--- config.mk ---
export PLATFORM = ihp-sg13g2
export DESIGN_NAME = m_mc_ctrl_flat
export DESIGN_NICKNAME = d
export VERILOG_FILES = /design/src/rtl/m_mc_ctrl_if.sv /design/src/rtl/m_mc_ctrl.sv /design/src/flat_wrapper.sv
export SDC_FILE = /design/constraint.sdc
export NUM_CORES = 1
export LEC_CHECK = 0
export BUFFER_PORTS_ARGS = -buffer_cell sg13g2_buf_2
export CORE_MARGIN = 17
export CORE_UTILIZATION = 50
export CTS_CLUSTER_SIZE = 4
export DETAILED_ROUTE_END_ITERATION = 6
export PLACE_DENSITY = 0.74
export SKIP_LAST_GASP = 1
export SYNTH_ARGS = -nofsm -noshare
export SYNTH_HDL_FRONTEND = slang
export SYNTH_SLANG_ARGS = --single-unit
--- constraint.sdc ---
create_clock -name w_clk -period 2.7 [get_ports w_clk]
set_input_delay 0.135 -clock w_clk [delete_from_list [all_inputs] [get_ports w_clk]]
set_output_delay 0.135 -clock w_clk [all_outputs]
set_load 0.01 [all_outputs]
--- src/rtl/m_mc_ctrl_if.sv ---
// Shared memory-port handshake between the multi-cycle sequencer and the memory.
// The sequencer is the master: it drives the request, write strobe and address select.
interface m_mc_ctrl_if;
    logic w_mem_req;
    logic w_mem_we;
    logic w_mem_sel;
    logic w_mem_ack;

    modport master (
        output w_mem_req,
        output w_mem_we,
        output w_mem_sel,
        input  w_mem_ack
    );

    modport slave (
        input  w_mem_req,
        input  w_mem_we,
        input  w_mem_sel,
        output w_mem_ack
    );
endinterface

--- src/rtl/m_mc_ctrl.sv ---
// Multi-cycle RV32 control sequencer: IF/ID/EX/MEM/WB walk with memory handshake,
// memory watchdog, halt on a write to x30, and cycle / retired-instruction counters.
module m_mc_ctrl #(
    parameter int unsigned TIMEOUT = 16
) (
    input  logic        w_clk,
    input  logic        w_rst,
    input  logic [6:0]  w_op,
    input  logic [2:0]  w_funct3,
    input  logic [4:0]  w_rd,
    input  logic        w_zero,
    m_mc_ctrl_if.master mem,
    output logic        w_ir_we,
    output logic        w_pc_we,
    output logic        w_pc_sel,
    output logic        w_rf_we,
    output logic        w_alu_src,
    output logic        w_wb_sel,
    output logic [2:0]  w_state,
    output logic        w_halt,
    output logic        w_err,
    output logic [31:0] r_cyc,
    output logic [31:0] r_instret
);
    localparam int unsigned WW = (TIMEOUT > 1) ? $clog2(TIMEOUT + 1) : 1;

    typedef enum logic [2:0] {
        S_IF   = 3'd0,
        S_ID   = 3'd1,
        S_EX   = 3'd2,
        S_MEM  = 3'd3,
        S_WB   = 3'd4,
        S_HALT = 3'd5,
        S_ERR  = 3'd6
    } state_t;

    state_t          state, state_nxt;
    logic [WW-1:0]   r_wait, wait_nxt;
    logic            mem_req, mem_we, mem_sel;
    logic            is_r, is_i, is_lw, is_sw, is_beq;
    logic            wd_expire;

    assign is_r   = (w_op == 7'b0110011);
    assign is_i   = (w_op == 7'b0010011);
    assign is_lw  = (w_op == 7'b0000011);
    assign is_sw  = (w_op == 7'b0100011);
    assign is_beq = (w_op == 7'b1100011) && (w_funct3 == 3'b000);

    assign wd_expire = (r_wait == WW'(TIMEOUT - 1));

    always_ff @(posedge w_clk or posedge w_rst) begin
        if (w_rst) begin
            state     <= S_IF;
            r_wait    <= '0;
            r_cyc     <= '0;
            r_instret <= '0;
        end else begin
            state  <= state_nxt;
            r_wait <= wait_nxt;
            if (state != S_HALT && state != S_ERR)
                r_cyc <= r_cyc + 32'd1;
            if (w_pc_we)
                r_instret <= r_instret + 32'd1;
        end
    end

    // Everything is forced low while reset is held, so an IF request or a late ack
    // can never leak out of the forced-IF state.
    always_comb begin
        state_nxt = state;
        wait_nxt  = '0;
        mem_req   = 1'b0;
        mem_we    = 1'b0;
        mem_sel   = 1'b0;
        w_ir_we   = 1'b0;
        w_pc_we   = 1'b0;
        w_pc_sel  = 1'b0;
        w_rf_we   = 1'b0;
        w_alu_src = 1'b0;
        w_wb_sel  = 1'b0;
        if (!w_rst) begin
            case (state)
                S_IF: begin
                    mem_req = 1'b1;
                    if (mem.w_mem_ack) begin
                        w_ir_we   = 1'b1;
                        state_nxt = S_ID;
                    end else if (wd_expire) begin
                        state_nxt = S_ERR;
                    end else begin
                        wait_nxt = r_wait + WW'(1);
                    end
                end
                S_ID: state_nxt = S_EX;
                S_EX: begin
                    if (is_r || is_i) begin
                        w_alu_src = is_i;
                        state_nxt = S_WB;
                    end else if (is_lw || is_sw) begin
                        w_alu_src = 1'b1;
                        state_nxt = S_MEM;
                    end else if (is_beq) begin
                        w_pc_we   = 1'b1;
                        w_pc_sel  = w_zero;
                        state_nxt = S_IF;
                    end else begin
                        state_nxt = S_ERR;
                    end
                end
                S_MEM: begin
                    mem_req   = 1'b1;
                    mem_sel   = 1'b1;
                    w_alu_src = 1'b1;
                    mem_we    = is_sw;
                    if (mem.w_mem_ack) begin
                        if (is_sw) begin
                            w_pc_we   = 1'b1;
                            state_nxt = S_IF;
                        end else begin
                            state_nxt = S_WB;
                        end
                    end else if (wd_expire) begin
                        state_nxt = S_ERR;
                    end else begin
                        wait_nxt = r_wait + WW'(1);
                    end
                end
                S_WB: begin
                    w_rf_we   = 1'b1;
                    w_wb_sel  = is_lw;
                    w_pc_we   = 1'b1;
                    state_nxt = (w_rd == 5'd30) ? S_HALT : S_IF;
                end
                S_HALT, S_ERR: state_nxt = state;
                default: state_nxt = S_ERR;
            endcase
        end
    end

    assign mem.w_mem_req = mem_req;
    assign mem.w_mem_we  = mem_we;
    assign mem.w_mem_sel = mem_sel;
    assign w_state       = state;
    assign w_halt        = (state == S_HALT);
    assign w_err         = (state == S_ERR);
endmodule

--- src/flat_wrapper.sv ---
// flat-port wrapper written by rule: the top's interface ports become plain ports
module m_mc_ctrl_flat 
#(
    parameter int unsigned TIMEOUT = 16
)
  (w_clk, w_rst, w_op, w_funct3, w_rd, w_zero, w_ir_we, w_pc_we, w_pc_sel, w_rf_we, w_alu_src, w_wb_sel, w_state, w_halt, w_err, r_cyc, r_instret, mem_w_mem_req, mem_w_mem_we, mem_w_mem_sel, mem_w_mem_ack);
  m_mc_ctrl_if mem_i ();
  input  logic w_clk;
  input  logic w_rst;
  input  logic [6:0] w_op;
  input  logic [2:0] w_funct3;
  input  logic [4:0] w_rd;
  input  logic w_zero;
  output logic w_ir_we;
  output logic w_pc_we;
  output logic w_pc_sel;
  output logic w_rf_we;
  output logic w_alu_src;
  output logic w_wb_sel;
  output logic [2:0] w_state;
  output logic w_halt;
  output logic w_err;
  output logic [31:0] r_cyc;
  output logic [31:0] r_instret;
  output wire logic [$bits(mem_i.w_mem_req)-1:0] mem_w_mem_req;
  output wire logic [$bits(mem_i.w_mem_we)-1:0] mem_w_mem_we;
  output wire logic [$bits(mem_i.w_mem_sel)-1:0] mem_w_mem_sel;
  input wire logic [$bits(mem_i.w_mem_ack)-1:0] mem_w_mem_ack;
  assign mem_w_mem_req = mem_i.w_mem_req;
  assign mem_w_mem_we = mem_i.w_mem_we;
  assign mem_w_mem_sel = mem_i.w_mem_sel;
  assign mem_i.w_mem_ack = mem_w_mem_ack;
  m_mc_ctrl #(.TIMEOUT(TIMEOUT)) u_core (.w_clk(w_clk), .w_rst(w_rst), .w_op(w_op), .w_funct3(w_funct3), .w_rd(w_rd), .w_zero(w_zero), .mem(mem_i), .w_ir_we(w_ir_we), .w_pc_we(w_pc_we), .w_pc_sel(w_pc_sel), .w_rf_we(w_rf_we), .w_alu_src(w_alu_src), .w_wb_sel(w_wb_sel), .w_state(w_state), .w_halt(w_halt), .w_err(w_err), .r_cyc(r_cyc), .r_instret(r_instret));
endmodule
## Word level (Yosys, flattened, before mapping)

Cells that the tools add are included.

- Register bits after elaboration: 72
- Input port bits: 19
- Output and inout bits: 78
- Word-level logic and storage cells: 75

- Add/subtract/negate cells: 3
- Eq/ne operators: 15
- Mux-type cells: 42
- Bitwise operators: 2
- Reductions and logical operators: 9

Operators with widths:

| cell | count |
|---|---|
| 32-bit by 1-bit adder with 32-bit output, second input constant | 2 |
| 1-bit two-way mux | 27 |
| 3-bit two-way mux | 8 |
| 5-bit two-way mux | 4 |
| 3-bit one-hot mux with 6 select lines | 1 |
| 7-bit by 6-bit equality test with 1-bit output, second input constant | 2 |
| 3-bit equality test, second input constant | 3 |
| 7-bit by 2-bit equality test with 1-bit output, second input constant | 1 |
| 7-bit by 5-bit equality test with 1-bit output, second input constant | 1 |
| 7-bit equality test, second input constant | 1 |
| 3-bit by 2-bit equality test with 1-bit output, second input constant | 2 |
| 3-bit logical NOT | 2 |
| 3-bit inequality test, second input constant | 2 |
| 5-bit by 1-bit adder with 5-bit output, second input constant | 1 |
| 5-bit by 4-bit equality test with 1-bit output, second input constant | 1 |
| 5-bit equality test, second input constant | 1 |
| 2-bit OR reduction | 2 |
| 3-bit by 1-bit equality test with 1-bit output, second input constant | 1 |
| 1-bit one-hot mux with 3 select lines | 1 |
| 1-bit logical AND | 2 |
| 1-bit logical OR | 2 |
| 1-bit NOT | 2 |
| 1-bit one-hot mux with 2 select lines | 1 |
| 2-bit AND reduction | 1 |

## Depth between registers and ports, before layout

- Depth in word-level cells: 7
- Mapped depth: 9
- Gate-level depth less buffers: 7

## Least setup slack after synthesis

No wires, ideal clock.

- Path kind: input -> register
- Start: input port w_rst
- End: register u_core.r_instret[7]
- Setup time: 0.124 ns
- Data arrival time: 2.276 ns
- Required time: 2.576 ns
- Setup slack: 0.300 ns
- Cell stages on the path: 9
- Buffers on the path: 2
- Path through: buf_1 > inv_1 > nand4_1 > nor3_1 > nor2_1 > inv_1 > buf_2 > nand3_1 > xnor2_1

- Longest elaborated chain between the ends: 1

RTL lines:

| what | RTL line | RTL |
|---|---|---|
| start, declared | flat_wrapper.sv:9 | `input logic w_rst;` |
| 1-bit two-way mux | m_mc_ctrl.sv:81 | `if (!w_rst) begin` |
| via w_pc_we | flat_wrapper.sv:15 | `output logic w_pc_we;` |
| end signal, assigned | m_mc_ctrl.sv:63 | `r_instret <= r_instret + 32'd1;` |
| end, declared | m_mc_ctrl.sv:23 | `output logic [31:0] r_instret` |

The timed path passes the listed nets, and every way through them passes these cells.
A chain may end at the register's enable or synchronous reset.

## Worst setup path in the final report

- Start: register u_core.state[1] (netlist: u_core.w_state[1])
- End: register u_core.r_instret[14]

- Longest elaborated chain between the ends: 3
- Elaborated cells on any way between the ends: 5
- Classes of those cells: eq/ne (3); mux (2)

RTL lines:

| what | RTL line | RTL |
|---|---|---|
| start, declared | m_mc_ctrl.sv:37 | `state_t state, state_nxt;` |
| start signal, assigned | m_mc_ctrl.sv:58 | `state <= state_nxt;` |
| 3-bit equality test or 3-bit by 2-bit equality test with 1-bit output (tied branches) | m_mc_ctrl.sv:82 | `case (state)` |
| 1-bit one-hot mux with 3 select lines (*) | m_mc_ctrl.sv:82 |  |
| 1-bit two-way mux (*) | m_mc_ctrl.sv:81 |  |

Mark *: on every way between the ends. The rest lies on a longest branch, timed or not.

==> metrics.cfg <==
[run_status]
status = finished, violations left
violations = max-fanout violations

[sta]
slew_headroom_pct = 86.3
min_period_ns = 1.70
max_freq_mhz = 589
final-setup-viol-count = 0
layout_setup_ws_ns = 1.00
setup_tns_ns = 0
fin_crit_sh_pct = 62.8
hold_violations = 0
finalClockSkew_ns = 0.00232
drv_fanout = 1
maxSlewViolCount = 0
tightest_slew_ns = 0.343
rsz0062_at_grt = no

[synthesis]
synth.distinct_cells = 25
synth_area_um2 = 6340
syn_area_per_cell_um2 = 18.7
ys_ff_latch = 72
ys_warn_count = 1
synth_nets = 358
synthFlopType = dfrbpq_1
netlist_instances = 339
ys_seq_area_share_pct = 55.7

[critical_path]
slowest_stage = dfrbpq_1
required_ns = 2.90
start_kind = flop
r2r_end = u_core.r_instret[14]
arrival_ns = 1.90
critPathMaxFanout = 8
worstSetupPathType = reg2reg
r2r_setup_slack_ns = 1.00
r2r_cells = 8
cp_cell_sequence = nor2b_1 -> nand4_1 -> nor3_1 -> nor2_1 -> inv_1 -> buf_1 -> and4_1 -> xor2_1
max_stage_delay_ns = 0.25
critPathCaptureType = flop
rr_startpoint = u_core.w_state[1]

[route]
vias = 2787
wl_metal4_um = 216
totalWireLength_um = 11500
route.metal3.wl_um = 5150
drt-initial-drc-count = 126
wire_per_inst_um = 24.4
drt-pass1-iter-count = 4
drc = 0
drtAntennaViolNets = 0
wirelength_metal2_um = 6110
viasPerCell = 5.93

[place]
portBuffers = 96
gp_congestion = 0.585
place_inst = 445
place_ws_ns = 1.02
dp_hpwl_um = 9130

[min_path]
whs_endpoint = u_core.w_state[1]
whs_path_depth = 4
hp-class = in2reg
hp-start = mem_w_mem_ack

[cts]
cts_resized = 0
clkLatencyLatePin_ns = 0.33
cts_hold_buf = 0
cts_num_sinks = 72
cts_buffers = 17
cts_tree = done
postCtsSetupRepairBufs = 0
clk_path_buf_depth = 2
cts.clk_slew.worst_paths_ns = 0.03
h-tree-depth = 4
cts-root-buf = buf_4

[power]
p_per_area_nw_per_um2 = 364
ir_drop_uv = 4100
leakage_nw = 328
total_power_mw = 2.81

[grt]
grt_pass1_vias = 2921
overflow = 0
grt_max_degree = 17
grt_usage_pct = 7.53
antenna_found_initial = 0
grt_pass1_wl_um = 18500

[floorplan]
start_util_pct = 51.7
rows = 29
die_w_um = 147
fp.dieArea_um2 = 21500
die_h_um = 147
tap_cells = 0
ios = 97
core_um2 = 12300

[layout]
area_delta_synth_final_pct = 21.7
final_util_pct = 62.9
multi_input_area_um2 = 2660
nFillCells = 619
layout_common_cells = buf_2, dfrbpq_1, xnor2_1
fin_cells = 470
seq_area_um2 = 3530
drive_above_1_share_pct = 24.5
num-nets-final = 483
diodes = 0
final_common_cell = buf_2

[run]
max-cap-violations = 0

==> metrics by stage <==
step / cell area, µm² / hold slack, ns
CTS: 7710 / 0.0685
global route: 7710 / 0.0706
global placement: 7280 / 0.270
floorplan: 6340 / 0.269
detailed placement: 7280 / 0.270
finish: 7710 / 0.0842
==> routing by layer <==
metal,up-vias,track usage (%),share of wire (%)
Metal5,-,0,0
Metal2,1273,19.2,53
Metal4,0,0,1.9
Metal3,34,11.8,45
Metal1,1480,-,-
==> cell usage after synthesis (7+ instances only) <==
library cell,instances,area (µm²)
inv_1,14,76.2
xor2_1,21,305
nand3_1,23,209
dfrbpq_1,72,3530
nand4_1,18,196
and4_1,9,131
nor4_1,12,131
nand2_1,32,232
nor2_1,23,167
nor2b_1,7,63.5
and2_1,9,81.6
nor3_1,10,90.7
xnor2_1,47,682
==> where the power goes <==
part,total [mW],internal (mW),switching [mW]
combinational,0.396,0.179,0.217
sequential,1.68,1.59,0.0892
clock,0.732,0.454,0.278
total,2.81,2.22,0.584
==> kinds of logic (layout without fill, tap and decap cells) <==
| logic type | count (synthesis) | count (layout) | synth area share [%] |
|---|---|---|---|
| AO/OA/AOI/OAI | 15 | 15 | 2.43 |
| XOR/XNOR | 68 | 68 | 15.6 |
| buffers and inverters | 23 | 154 | 2.32 |
| flip-flops | 72 | 72 | 55.7 |
| AND/OR/NAND/NOR | 161 | 161 | 24.0 |
==> registers in the layout, summed over array words and instances, names as in the netlist <==
name and count:
u_core.r_cyc 32, u_core.r_instret 32, u_core.r_wait 5, u_core.w_state 3
==> worst max path at each step <==
| stage | start | end | slack (ns) | depth (start not counted) |
|---|---|---|---|---|
| floorplan | w_rst | u_core.r_instret[7] | 0.30 | 9 |
| global placement | u_core.r_cyc[3] | u_core.r_cyc[31] | 1.10 | 6 |
| detailed placement | u_core.w_state[1] | u_core.r_instret[14] | 1.02 | 8 |
| CTS | u_core.w_state[1] | w_pc_we | 1.0 | 6 |
| global route | u_core.w_state[1] | u_core.r_instret[14] | 0.86 | 8 |
| finish | u_core.w_state[1] | u_core.r_instret[14] | 1.00 | 8 |
==> worst max-delay path, delay by kind of cell (launching register included) <==
kind | cells | cell delay [ns]
xor gates and xnor gates | 1 | 0.10
DFF | 1 | 0.25
and+or+nand+nor | 5 | 0.97
buffers and inverters | 2 | 0.24
==> final cells by class <==
cell class                      count  share of cell area, %
Sequential cell                    72                   45.7
Multi-Input combinational cell    244                   34.5
Timing Repair Buffer              115                   13.1
Clock buffer                       17                   5.08
Inverter                           14                  0.988
Clock inverter                      8                  0.565
Power figures use the tool's default switching activity.
